[src/rtl/division_control.sv]
// Sequential unsigned restoring divider: one (M+1)-bit ripple subtractor reused over M iterations.
// Optional macro DIVISION_ZERO_CHECK_EN enables the zero-divisor shortcut and the div_zero flag.
module division_control #(
  parameter int M = 4
) (
  input  logic         clk,
  input  logic         rst,
  input  logic         start,
  input  logic [M-1:0] dividend,
  input  logic [M-1:0] divisor,
  output logic         busy,
  output logic         done,
  output logic [M-1:0] quotient,
  output logic [M-1:0] remainder,
  output logic         div_zero
);

  localparam int CW = (M > 2) ? $clog2(M) : 1;

  typedef enum logic [1:0] {IDLE, CALC, DONE} state_t;

  state_t          state;
  logic [M-1:0]    p;
  logic [M-1:0]    q;
  logic [M-1:0]    d;
  logic [CW-1:0]   cnt;

  logic [M:0]      s;
  logic [M:0]      sub;
  logic [M-1:0]    p_nxt;
  logic [M-1:0]    q_nxt;

  // Ripple subtract a - {0,b}: b inverted with carry-in 1. Returns {carry_out, diff[M-1:0]}.
  // The top difference bit is never needed because a kept difference is always below the divisor.
  function automatic logic [M:0] ripple_sub(input logic [M:0] a, input logic [M-1:0] b);
    logic         c;
    logic [M-1:0] diff;
    c = 1'b1;
    for (int i = 0; i < M; i++) begin
      diff[i] = a[i] ^ ~b[i] ^ c;
      c       = (a[i] & ~b[i]) | (a[i] & c) | (~b[i] & c);
    end
    c = a[M] | c;
    return {c, diff};
  endfunction

  // The stored partial remainder never reaches 2^M, so its top bit is implicit zero.
  always_comb begin
    s     = {p, q[M-1]};
    sub   = ripple_sub(s, d);
    p_nxt = sub[M] ? sub[M-1:0] : s[M-1:0];
    q_nxt = {q[M-2:0], sub[M]};
  end

  always_ff @(posedge clk) begin
    if (rst) begin
      state     <= IDLE;
      p         <= '0;
      q         <= '0;
      d         <= '0;
      cnt       <= '0;
      busy      <= 1'b0;
      done      <= 1'b0;
      quotient  <= '0;
      remainder <= '0;
      div_zero  <= 1'b0;
    end else begin
      case (state)
        IDLE: begin
          if (start) begin
            q    <= dividend;
            d    <= divisor;
            p    <= '0;
            cnt  <= '0;
            busy <= 1'b1;
`ifdef DIVISION_ZERO_CHECK_EN
            if (divisor == '0) begin
              state     <= DONE;
              done      <= 1'b1;
              quotient  <= '1;
              remainder <= dividend;
              div_zero  <= 1'b1;
            end else begin
              state <= CALC;
            end
`else
            state <= CALC;
`endif
          end
        end
        CALC: begin
          p   <= p_nxt;
          q   <= q_nxt;
          cnt <= cnt + 1'b1;
          if (cnt == CW'(M - 1)) begin
            state     <= DONE;
            done      <= 1'b1;
            quotient  <= q_nxt;
            remainder <= p_nxt;
            div_zero  <= 1'b0;
          end
        end
        DONE: begin
          state <= IDLE;
          done  <= 1'b0;
          busy  <= 1'b0;
        end
        default: state <= IDLE;
      endcase
    end
  end

endmodule
[config.mk]
export PLATFORM = asap7
export DESIGN_NAME = division_control
export DESIGN_NICKNAME = d
export VERILOG_FILES = /design/src/rtl/division_control.sv
export SDC_FILE = /design/constraint.sdc
export NUM_CORES = 1
export LEC_CHECK = 0
export ABC_AREA = 1
export BUFFER_PORTS_ARGS = -buffer_cell BUFx3_ASAP7_75t_R
export CAP_MARGIN = 0
export CORE_MARGIN = 1
export CORE_UTILIZATION = 25
export CORNER = BC
export CTS_CLUSTER_DIAMETER = 40
export DETAILED_ROUTE_END_ITERATION = 10
export PLACE_DENSITY = 0.45
export SLEW_MARGIN = 20
export SYNTH_ARGS = -nofsm -noshare
export SYNTH_HDL_FRONTEND = slang
export SYNTH_SLANG_ARGS = --single-unit
[constraint.sdc]
# times in ps, capacitances in fF
create_clock -name clk -period 340 [get_ports clk]
set_input_delay 51 -clock clk [delete_from_list [all_inputs] [get_ports clk]]
set_output_delay 51 -clock clk [all_outputs]
set_load 5 [all_outputs]
Word-level counts from Yosys, hierarchy flattened
Cells that the tools add are included.
Storage, ports and cells
  register bits after elaboration: 26
  bits in latches: 0
  memory bits (writable): 0
  bits in read-only memories: 0
  bits of input ports: 11
  output and inout port bits: 11
  logic and storage cells: 70
  memories kept: 0
Operators by class
  add/sub/neg operators: 1
  $mul: 0
  div/mod/pow operators: 0
  magnitude comparators: 0
  eq/ne operators: 5
  shift operators: 0
  muxes and demuxes: 14
  bitwise gates (word level): 31
  reductions and logical operators: 10
Operator list (count)
  4-bit case mux with 2 select lines: 2
  4-bit 2-to-1 mux: 3
  2-bit AND reduction: 6
  1-bit AND: 10
  1-bit OR: 9
  2-bit case mux with 2 select lines: 2
  1-bit bitwise XOR: 7
  2-bit 2-to-1 mux: 3
  2-bit nonzero test: 3
  1-bit inverter: 5
  2-bit equality test (second input constant): 2
  2-bit != test (second input constant): 2
  1-bit case mux with 2 select lines: 2
  2-bit by 1-bit adder with 2-bit output (second input constant): 1
  2-bit by 1-bit equality test with 1-bit output (second input constant): 1
  2-bit logical NOT: 1
  1-bit 2-to-1 mux: 2

Logic depth before layout (Yosys ltp)
Gate-level depths: netlist (run 1).
  word-level depth: 16
  gate-level depth with buffers: 10
  mapped depth without buffers: 10

Worst setup path after synthesis (run 1)
Ideal clock, no wire load.
  path kind: reg-to-reg
  from: register q[3]
  to: register p[1]
  setup time: 11.6 ps
  arrival: 203.0 ps
  required time: 328.4 ps
  path slack: 125.4 ps
  cell stages (with the launch flop): 11
  path buffers: 0
  period minus slack after synthesis: 214.6 ps
  cell sequence: DFFHQNx1 INVx1 NOR2x1 FAx1 INVx1 FAx1 OAI21x1 NAND2x2 NOR2x1 OAI21x1 AOI21x1
Between the ends
  cells in the longest elaborated chain, start to end: 15
  elaborated cells on any way between the ends: 19
  those cells by class: mux: 2; bitwise: 17
RTL lines
  from (decl): line 24  | logic [M-1:0] q;
  from (signal assigned): line 71  | q <= dividend;
  from (signal assigned): line 93  | q <= q_nxt;
  1-bit AND: line 41  | c = (a[i] & ~b[i]) | (a[i] & c) | (~b[i] & c);
  1-bit OR (*) (2 in a row): line 41
  1-bit AND: line 41
  1-bit OR (2 in a row): line 41
  1-bit AND: line 41
  1-bit OR (2 in a row): line 41
  1-bit AND: line 41
  1-bit OR (2 in a row): line 41
  1-bit OR: line 43  | c = a[M] | c;
  4-bit 2-to-1 mux (*): line 51  | p_nxt = sub[M] ? sub[M-1:0] : s[M-1:0];
  4-bit case mux with 2 select lines (*): line 68  | case (state)
  to (signal assigned): line 92  | p <= p_nxt;
  to (decl): line 23  | logic [M-1:0] p;
Mark *: on every way between the ends. The rest lies on a longest branch, timed or not.
A chain may end at the register's enable or synchronous reset.

Worst setup path after layout (run 1)
  from: register q[3]
  to: register p[2]
Between the ends
  cells in the longest elaborated chain, start to end: 15
  elaborated cells on any way between the ends: 19
  those cells by class: mux: 2; bitwise: 17
RTL lines (line)
  1-bit AND: 41
  1-bit OR (*) (2 in a row): 41
  1-bit AND: 41
  1-bit OR: 41
  1-bit OR (*): 41
  1-bit AND: 41
  1-bit OR (2 in a row): 41
  1-bit AND: 41
  1-bit OR (2 in a row): 41
  1-bit OR: 43
  4-bit 2-to-1 mux (*): 51
  4-bit case mux with 2 select lines (*): 68
Marks and branches as above.

==> results.txt, run 1 <==
Setup CP Type -> flop to flop
die width -> 10.8 um
WHS Path Cells -> 3
Layout fillers -> 372
ys async rst share -> 0%
std cell rows -> 32
Main synth FF type -> DFFHQNx1
grt ovf -> 0
Final Hold Viols -> 0
area of the multi-input gates -> 10.0 um2
relative slew slack -> 74.6%
most frequent cells in the layout -> DFFHQNx1 (26), INVx1 (24), BUFx3 (20), AOI21x1 (17), NOR2x1 (12)
WP data required -> 376 ps
Synth cell types -> 29
Antenna Cells -> 0
CTS Buffer Depth -> 2
Slew @ Worst Pin -> 81.1 ps
Syn Area/Cell -> 0.130 um2
Via-to-Cell Ratio -> 5.20
biggest area consumer among synthesized cells -> DFFHQNx1
final net count -> 183
DR iter-0 viols -> 23
clock latency on the worst-skew pair -> 38 ps
Slew Viols, Final -> 0
HPWL after DPL -> 263 um
Setup crit end kind -> flop
HP Class -> primary input to flop
synth top area cells -> DFFHQNx1 (39%), AOI21x1 (10%), OAI21x1 (6.6%)
final setup vio count -> 0
residual DRC count -> 0
area delta synth->final -> 17.2%
Synth Warn # -> 1
CP Max Fanout -> 5
Synth Cell Area -> 19.6 um2
Switch Pwr -> 0.0742 mW
FMAX -> 4440 MHz
commonest non-fill, non-tap cell in the layout -> DFFHQNx1
area share of the largest cell type after synthesis -> 38.8%
CTS Buf Count -> 3
drt first pass iters -> 2
Combinational Power Share -> 23.2%
Worst EP arrival -> 261 ps
routed wire length -> 332 um
Net Sw Frac -> 31.2%
Final Skew -> 3.97 ps
path depth of the worst reg2reg path -> 10
H-tree depth -> 1
core area -> 76.0 um2
post-route antenna net violation count -> 0
maximum VDD drop -> 1.99 mV
Seq cells post-synth -> 26
Maximum Capacitance Violations -> 0
Leak -> 12.9 nW
Mapped Nets -> 163
sequential-to-total area share from yosys stat -> 38.8%
share of power burned in registers -> 53.5%
Num Clock Sinks -> 26
vias in the first global route -> 1287
RSZ-0062 raised after global routing -> false
die height -> 10.8 um
status -> finished, final reports clean
setup_tns -> 0 ps
die area -> 118 um2
Initial Utilization -> 25.7%
register area -> 7.58 um2
crit path time final -> 225 ps
internal power -> 0.163 mW
Post-CTS Setup Bufs -> 0
Tcrit/Tclk final -> 66.2%
IO Count -> 22
routability cong. -> 0.489
PostCTS Resize Cnt -> 0
pwr dens -> 10400 nW/um2
CTS root buffer -> BUFx2
cell area after placement -> 22.6 um2
Clk pwr share -> 23.3%
GRT Resource Usage Total -> 3.69%
IO Port Bufs -> 20
hold_buf cts -> 0
Gate Count Post-Synth -> 150
Design Area, Final -> 22.9 um2
via count -> 1212
largest net degree at the start of global routing -> 16
CTS tree -> built
clock slew at reported path FFs -> 34 ps
ratio of cells with drive above 1 in the final layout -> 29.6%
first-pass GRT wire length -> 576 um
Startpoint Class -> flop
WL/cell -> 1.42 um
cell usage after synthesis, types with 2 or more instances:
cell type / count
AOI21x1: 17
INVx1: 24
XNOR2x2: 2
OR2x2: 2
NAND2x1: 11
OA21x2: 8
NOR2x1: 12
OAI22x1: 2
BUFx2: 3
FAx1: 2
AOI211x1: 3
OAI21x1: 11
INVx2: 2
DFFHQNx1: 26
AND2x2: 4
OA211x2: 2
AO21x1: 7
cell type report:
class | count | area share (%)
tie cells | 1 | 0.191
repair buffers | 20 | 7.64
well taps | 64 | 8.15
flip-flops and latches | 26 | 33.1
clock buffers | 4 | 1.46
inverters | 28 | 5.79
multi-input cells | 90 | 43.7
sequential cells by signal, summed over array words and instances (netlist names):
| register | flops |
|---|---|
| d | 4 |
| quotient | 4 |
| remainder | 4 |
| state | 2 |
| done | 1 |
| q | 4 |
| busy | 1 |
| p | 4 |
| cnt | 2 |
through the flow:
stage / power [mW] / instances / util [%] / setup slack [ps] / hold slack, ps
floorplan: 0.179 / 150 / - / 125 / 35.0
global placement: 0.187 / 229 / 29.7 / 118 / 36.7
detailed placement: 0.187 / 229 / 29.7 / 113 / 37.2
CTS: 0.240 / 233 / 30.1 / 113 / 24.4
global route: 0.245 / 233 / 30.1 / 107 / 24.1
finish: 0.238 / 233 / 30.1 / 115 / 25.1
cells by family (layout without fill, tap and decap cells):
family / Yosys count / in the layout / synth area share (%)
and+or+nand+nor: 35 / 35 / 17.3
buffers and inverters: 33 / 52 / 9.84
adders and majority gates: 2 / 2 / 2.09
xor gates and xnor gates: 2 / 2 / 1.64
DFF: 26 / 26 / 38.8
AOI/OAI and AO/OA: 51 / 51 / 30.1
other: 1 / 1 / 0.224
worst max-delay path: stages, from the launching register on:
cell	delay, ps
DFFHQNx1	51
INVx1	12
NOR2x1	11
FAx1	18
INVx1	12
FAx1	31
OAI21x1	25
NAND2x2	25
NOR2x1	16
OAI21x1	12
AOI21x1	8
per-layer routing:
metal | wire, um | GRT usage (%) | up-vias
M3 | 157 | 7.00 | 37
M6 | 0 | 0 | 0
M7 | 0 | 0 | -
M2 | 151 | 8.58 | 647
M5 | 8 | 1.11 | 0
M4 | 15 | 1.34 | 16
M1 | - | - | 512
final timing paths:
check / from / slack [ps] / to
max: q[3] / 115 / p[2]
max reg2reg: q[3] / 115 / p[2]
min reg2reg: q[2] / 38 / quotient[3]
min: dividend[0] / 25 / q[0]
power groups by stage:
stage	logic, mW	registers [mW]	clock network (mW)
after floorplan	0.0483	0.131	0
after global placement	0.0552	0.131	0
after detailed placement	0.0556	0.131	0
after CTS	0.0558	0.127	0.0568
after global routing	0.0580	0.128	0.0593
final	0.0552	0.127	0.0554
Note: power is estimated with default switching activity, not from simulation.
==> run 2: changes to the inputs <==
==> constraint.sdc (replaced) <==
# times in ps, capacitances in fF
create_clock -name clk -period 210 [get_ports clk]
set_input_delay 31.5 -clock clk [delete_from_list [all_inputs] [get_ports clk]]
set_output_delay 31.5 -clock clk [all_outputs]
set_load 5 [all_outputs]
==> results.txt, run 2 (same netlist as run 1, synthesis figures left out) <==
status -> finished, final reports clean
Slew @ Worst Pin -> 82.3 ps
Leak -> 13.5 nW
pwr dens -> 16800 nW/um2
final net count -> 187
Slew Viols, Final -> 0
core area -> 76.0 um2
routed wire length -> 341 um
utilization after layout -> 30.7%
Via-to-Cell Ratio -> 5.26
CP Max Fanout -> 3
CTS Buf Count -> 3
M2 usage -> 8.25%
M4 GRT Util -> 1.54%
via count -> 1246
ratio of cells with drive above 1 in the final layout -> 31.2%
CTS root buffer -> BUFx2
maximum VDD drop -> 3.59 mV
IO Count -> 22
drt first pass iters -> 2
CP startpoint -> q[3]
HP Class -> primary input to flop
total power -> 0.391 mW
RSZ-0062 raised after global routing -> true
critical path cell sequence -> INVx1 -> NOR2x1 -> FAx1 -> INVx1 -> FAx1 -> AOI21x1 -> BUFx3 -> AOI21x1 -> OAI21x1 -> AOI21x1
die width -> 10.8 um
Clk pwr share -> 23.2%
M3 usage -> 7.20%
delay-heaviest family, CP -> compound AO/OA/AOI/OAI gates
Maximum Capacitance Violations -> 0
most frequent cells in the layout -> DFFHQNx1 (26), INVx1 (24), BUFx3 (24), AOI21x1 (17), NOR2x1 (12)
final non-filler cell total -> 237
crit path time final -> 207 ps
Combinational Power Share -> 24.5%
most used cell, CP -> AOI21x1
final setup vio count -> 0
Num Clock Sinks -> 26
Inst Count DP -> 233
post-route antenna net violation count -> 0
CTS Buffer Depth -> 2
WP data required -> 237 ps
DR iter-0 viols -> 8
Tcrit/Tclk final -> 98.3%
vias in the first global route -> 1254
die area -> 118 um2
Hold Slack -> 6.35 ps
Slowest-stage cell, CP -> DFFHQNx1
area delta synth->final -> 19.2%
Critical Path End -> p[2]
std cell rows -> 32
clock latency on the worst-skew pair -> 38 ps
residual DRC count -> 0
HPWL after DPL -> 267 um
Critical Path Stages -> 10
path depth of the worst reg2reg path -> 10
CTS tree -> built
critical register-to-register path startpoint -> q[3]
clock slew at reported path FFs -> 33 ps
Worst EP arrival -> 234 ps
Final Skew -> 3.56 ps
WL/cell -> 1.44 um
Setup CP Type -> flop to flop
Post-CTS Setup Bufs -> 0
grt ovf -> 0
largest net degree at the start of global routing -> 16
share of power burned in registers -> 52.4%
R2R Path End -> p[2]
IO Port Bufs -> 20
GRT busiest layer -> M2
routability cong. -> 0.512
Startpoint Class -> flop
GRT Resource Usage Total -> 3.72%
die height -> 10.8 um
first-pass GRT wire length -> 573 um
FMAX -> 4840 MHz
H-tree depth -> 1
internal power -> 0.268 mW
Final Hold Viols -> 0
Switch Pwr -> 0.123 mW
CP max stage delay -> 43 ps
Initial Utilization -> 25.7%
commonest non-fill, non-tap cell in the layout -> DFFHQNx1
R2R Setup Slk -> 3 ps
Crit path buffers/inverters -> 3
Setup crit end kind -> flop
Antenna Cells -> 0
relative slew slack -> 74.3%
Net Sw Frac -> 31.5%
==> run 2: cell types whose count changed in the layout (fill, tap and decap cells not counted), sizes merged <==
cell	delta
BUF	+4
==> run 2: metal layers <==
metal | part of all wire [%] | wire [um]
M7 | 0 | 0
M5 | 3.2 | 11
M6 | 0 | 0
M3 | 48 | 162
M4 | 5.3 | 18
M2 | 43 | 148
==> run 2: cell type report <==
type,count,area [um2]
Sequential cell,26,7.58
Timing Repair Buffer,24,2.10
Tie cell,1,0.0437
Fill cell,360,52.7
Inverter,28,1.33
Clock buffer,4,0.335
Multi-Input combinational cell,90,10.1
Tap cell,64,1.87
==> run 2: stage by stage <==
| step | area [um2] | setup slack (ps) | TNS, ps |
|---|---|---|---|
| 6_report | 23.3 | 3.50 | 0 |
| 5_1_grt | 23.3 | -7.28 | -30.1 |
| 4_1_cts | 23.3 | 2.83 | 0 |
| 3_5_place_dp | 22.9 | 4.69 | 0 |
| 3_3_place_gp | 22.9 | 7.98 | 0 |
| 2_1_floorplan | 19.6 | -4.61 | -19.8 |
==> run 2: what timing repair did <==
| item | CTS | global route |
|---|---|---|
| resized for setup | 0 | 1 |
| hold buffers | 0 | 0 |
| endpoints found under the setup margin | 0 | 8 |
==> run 2: worst min path at each step <==
stage	slack [ps]	start	cells past startpoint	end
floorplan	35	q[2]	1	quotient[3]
global placement	37	q[2]	1	quotient[3]
detailed placement	37	q[2]	1	quotient[3]
CTS	5	dividend[0]	3	q[0]
global route	2	dividend[0]	3	q[0]
finish	6	dividend[0]	3	q[0]
==> run 2: power groups by stage <==
| stage | combinational (mW) | clock, mW | sequential (mW) |
|---|---|---|---|
| floorplan | 0.0782 | 0 | 0.212 |
| global placement | 0.0950 | 0 | 0.212 |
| detailed placement | 0.0958 | 0 | 0.212 |
| CTS | 0.0960 | 0.0942 | 0.205 |
| global route | 0.100 | 0.0994 | 0.206 |
| finish | 0.0957 | 0.0906 | 0.205 |
==> run 2: worst min-delay path, cell delays in order <==
cell     delay (ps)
BUFx3            10
OAI22x1           9
AOI21x1           7
==> run 3: changes to the inputs <==
--- a/config.mk
+++ b/config.mk
@@ -9,11 +9,11 @@
 export BUFFER_PORTS_ARGS = -buffer_cell BUFx3_ASAP7_75t_R
 export CAP_MARGIN = 0
 export CORE_MARGIN = 1
-export CORE_UTILIZATION = 25
+export CORE_UTILIZATION = 30
 export CORNER = BC
 export CTS_CLUSTER_DIAMETER = 40
 export DETAILED_ROUTE_END_ITERATION = 10
-export PLACE_DENSITY = 0.45
+export PLACE_DENSITY = 0.51
 export SLEW_MARGIN = 20
 export SYNTH_ARGS = -nofsm -noshare
 export SYNTH_HDL_FRONTEND = slang
==> results.txt, run 3 (same netlist as run 1, synthesis figures left out) <==
Via-to-Cell Ratio -> 5.56
WHS Path Cells -> 3
delay-heaviest family, CP -> adder cells
Slew Viols, Final -> 0
largest net degree at the start of global routing -> 16
Leak -> 13.5 nW
Inst Count DP -> 227
Startpoint Class -> flop
die width -> 10.1 um
pre-CTS WS -> 3.71 ps
HP Class -> primary input to flop
Hold Slack -> 6.49 ps
std cell rows -> 29
Setup CP Type -> flop to flop
R2R Path End -> remainder[0]
Post-CTS Setup Bufs -> 0
critical path cell sequence -> INVx1 -> NOR2x1 -> FAx1 -> INVx1 -> FAx1 -> AOI21x1 -> BUFx3 -> AOI21x1 -> NOR2x1 -> AOI21x1
Final Hold Viols -> 0
Design Area, Final -> 23.2 um2
internal power -> 0.269 mW
R2R Setup Slk -> 2 ps
final non-filler cell total -> 232
die height -> 10.1 um
residual DRC count -> 0
final setup vio count -> 0
Worst EP arrival -> 238 ps
CTS Buffer Depth -> 2
PostCTS Resize Cnt -> 0
M4 Routed Length -> 24 um
Slowest-stage cell, CP -> DFFHQNx1
pwr dens -> 16900 nW/um2
CTS root buffer -> BUFx2
hold-critical path endpoint -> q[0]
Slew @ Worst Pin -> 79.2 ps
CTS tree -> built
clock latency on the worst-skew pair -> 38 ps
drt first pass iters -> 2
via count -> 1289
post-route antenna net violation count -> 0
first-pass GRT wire length -> 578 um
FMAX -> 4820 MHz
WP data required -> 240 ps
CP Max Fanout -> 3
HPWL after DPL -> 265 um
crit path time final -> 208 ps
IO Port Bufs -> 20
Crit path buffers/inverters -> 3
WL/cell -> 1.47 um
M3 WL -> 166 um
status -> finished, final reports clean
routed wire length -> 340 um
grt ovf -> 0
critical register-to-register path startpoint -> q[3]
vias in the first global route -> 1291
area delta synth->final -> 18.5%
core area -> 63.0 um2
routability cong. -> 0.516
Net Sw Frac -> 31.4%
cell area after placement -> 22.7 um2
most frequent cells in the layout -> DFFHQNx1 (26), BUFx3 (25), INVx1 (24), AOI21x1 (17), NOR2x1 (12)
path depth of the worst reg2reg path -> 10
relative slew slack -> 75.2%
Final Skew -> 3.87 ps
Switch Pwr -> 0.123 mW
Maximum Capacitance Violations -> 0
Clk pwr share -> 23.2%
die area -> 101 um2
CP max stage delay -> 43 ps
Layout fillers -> 306
Setup crit end kind -> flop
hold_buf cts -> 0
CTS Buf Count -> 3
commonest non-fill, non-tap cell in the layout -> DFFHQNx1
share of power burned in registers -> 52.2%
Initial Utilization -> 31.0%
Combinational Power Share -> 24.5%
Num Clock Sinks -> 26
final net count -> 188
Antenna Cells -> 0
clock slew at reported path FFs -> 33 ps
DR iter-0 viols -> 6
maximum VDD drop -> 3.83 mV
IO Count -> 22
GRT Resource Usage Total -> 4.40%
H-tree depth -> 1
most used cell, CP -> AOI21x1
ratio of cells with drive above 1 in the final layout -> 31.6%
wl on M2 -> 141 um
hold_sp -> dividend[0]
final worst slack -> 2.38 ps
Tcrit/Tclk final -> 98.9%
RSZ-0062 raised after global routing -> true
run 3: cell types whose count changed in the layout (fill, tap and decap cells not counted):
| cell | delta |
|---|---|
| AND2x2 | +1 |
| BUFx3 | +1 |
| AND2x4 | -1 |
run 3: per-stage QoR:
stage          power [mW]  util, %  TNS, ps
2_1_floorplan       0.290        -    -19.8
3_3_place_gp        0.307     36.1        0
3_5_place_dp        0.308     36.1        0
4_1_cts             0.393     36.6        0
5_1_grt             0.402     36.8    -27.4
6_report            0.392     36.8        0
run 3: how the worst max path moves through the flow:
stage	from	end	slack, ps	cells after the start
global route	q[3]	p[2]	-6	10
detailed placement	q[3]	remainder[0]	4	10
global placement	q[3]	remainder[2]	8	10
finish	q[3]	remainder[0]	2	10
CTS	q[3]	remainder[0]	2	10
floorplan	q[3]	p[1]	-5	10
run 3: power by group through the flow:
stage / Clock (mW) / Combinational (mW) / Sequential [mW]
5_1_grt: 0.0962 / 0.101 / 0.205
6_report: 0.0910 / 0.0962 / 0.205
2_1_floorplan: 0 / 0.0782 / 0.212
3_5_place_dp: 0 / 0.0958 / 0.212
3_3_place_gp: 0 / 0.0945 / 0.212
4_1_cts: 0.0924 / 0.0961 / 0.205
run 3: metal layers:
metal | track usage [%] | vias to the layer above | share of wire (%)
M2 | 9.70 | 716 | 41
M6 | 0 | 0 | 0
M4 | 1.70 | 11 | 7.1
M5 | 0.972 | 0 | 2.1
M1 | - | 522 | -
M3 | 8.94 | 40 | 49
M7 | 0 | - | 0
run 3: tightest hold or removal path, stage by stage:
cell and delay [ps]:
BUFx3 10, OAI22x1 9, AOI21x1 7
run 3: area by class of cell:
| class | count | area (um2) | area share [%] |
|---|---|---|---|
| multi-input cells | 90 | 10.0 | 43.2 |
| flip-flops and latches | 26 | 7.58 | 32.7 |
| repair buffers | 25 | 2.19 | 9.44 |
| well taps | 58 | 1.69 | 7.30 |
| inverters | 28 | 1.33 | 5.73 |
| clock buffers | 4 | 0.335 | 1.45 |
| tie cells | 1 | 0.0437 | 0.189 |
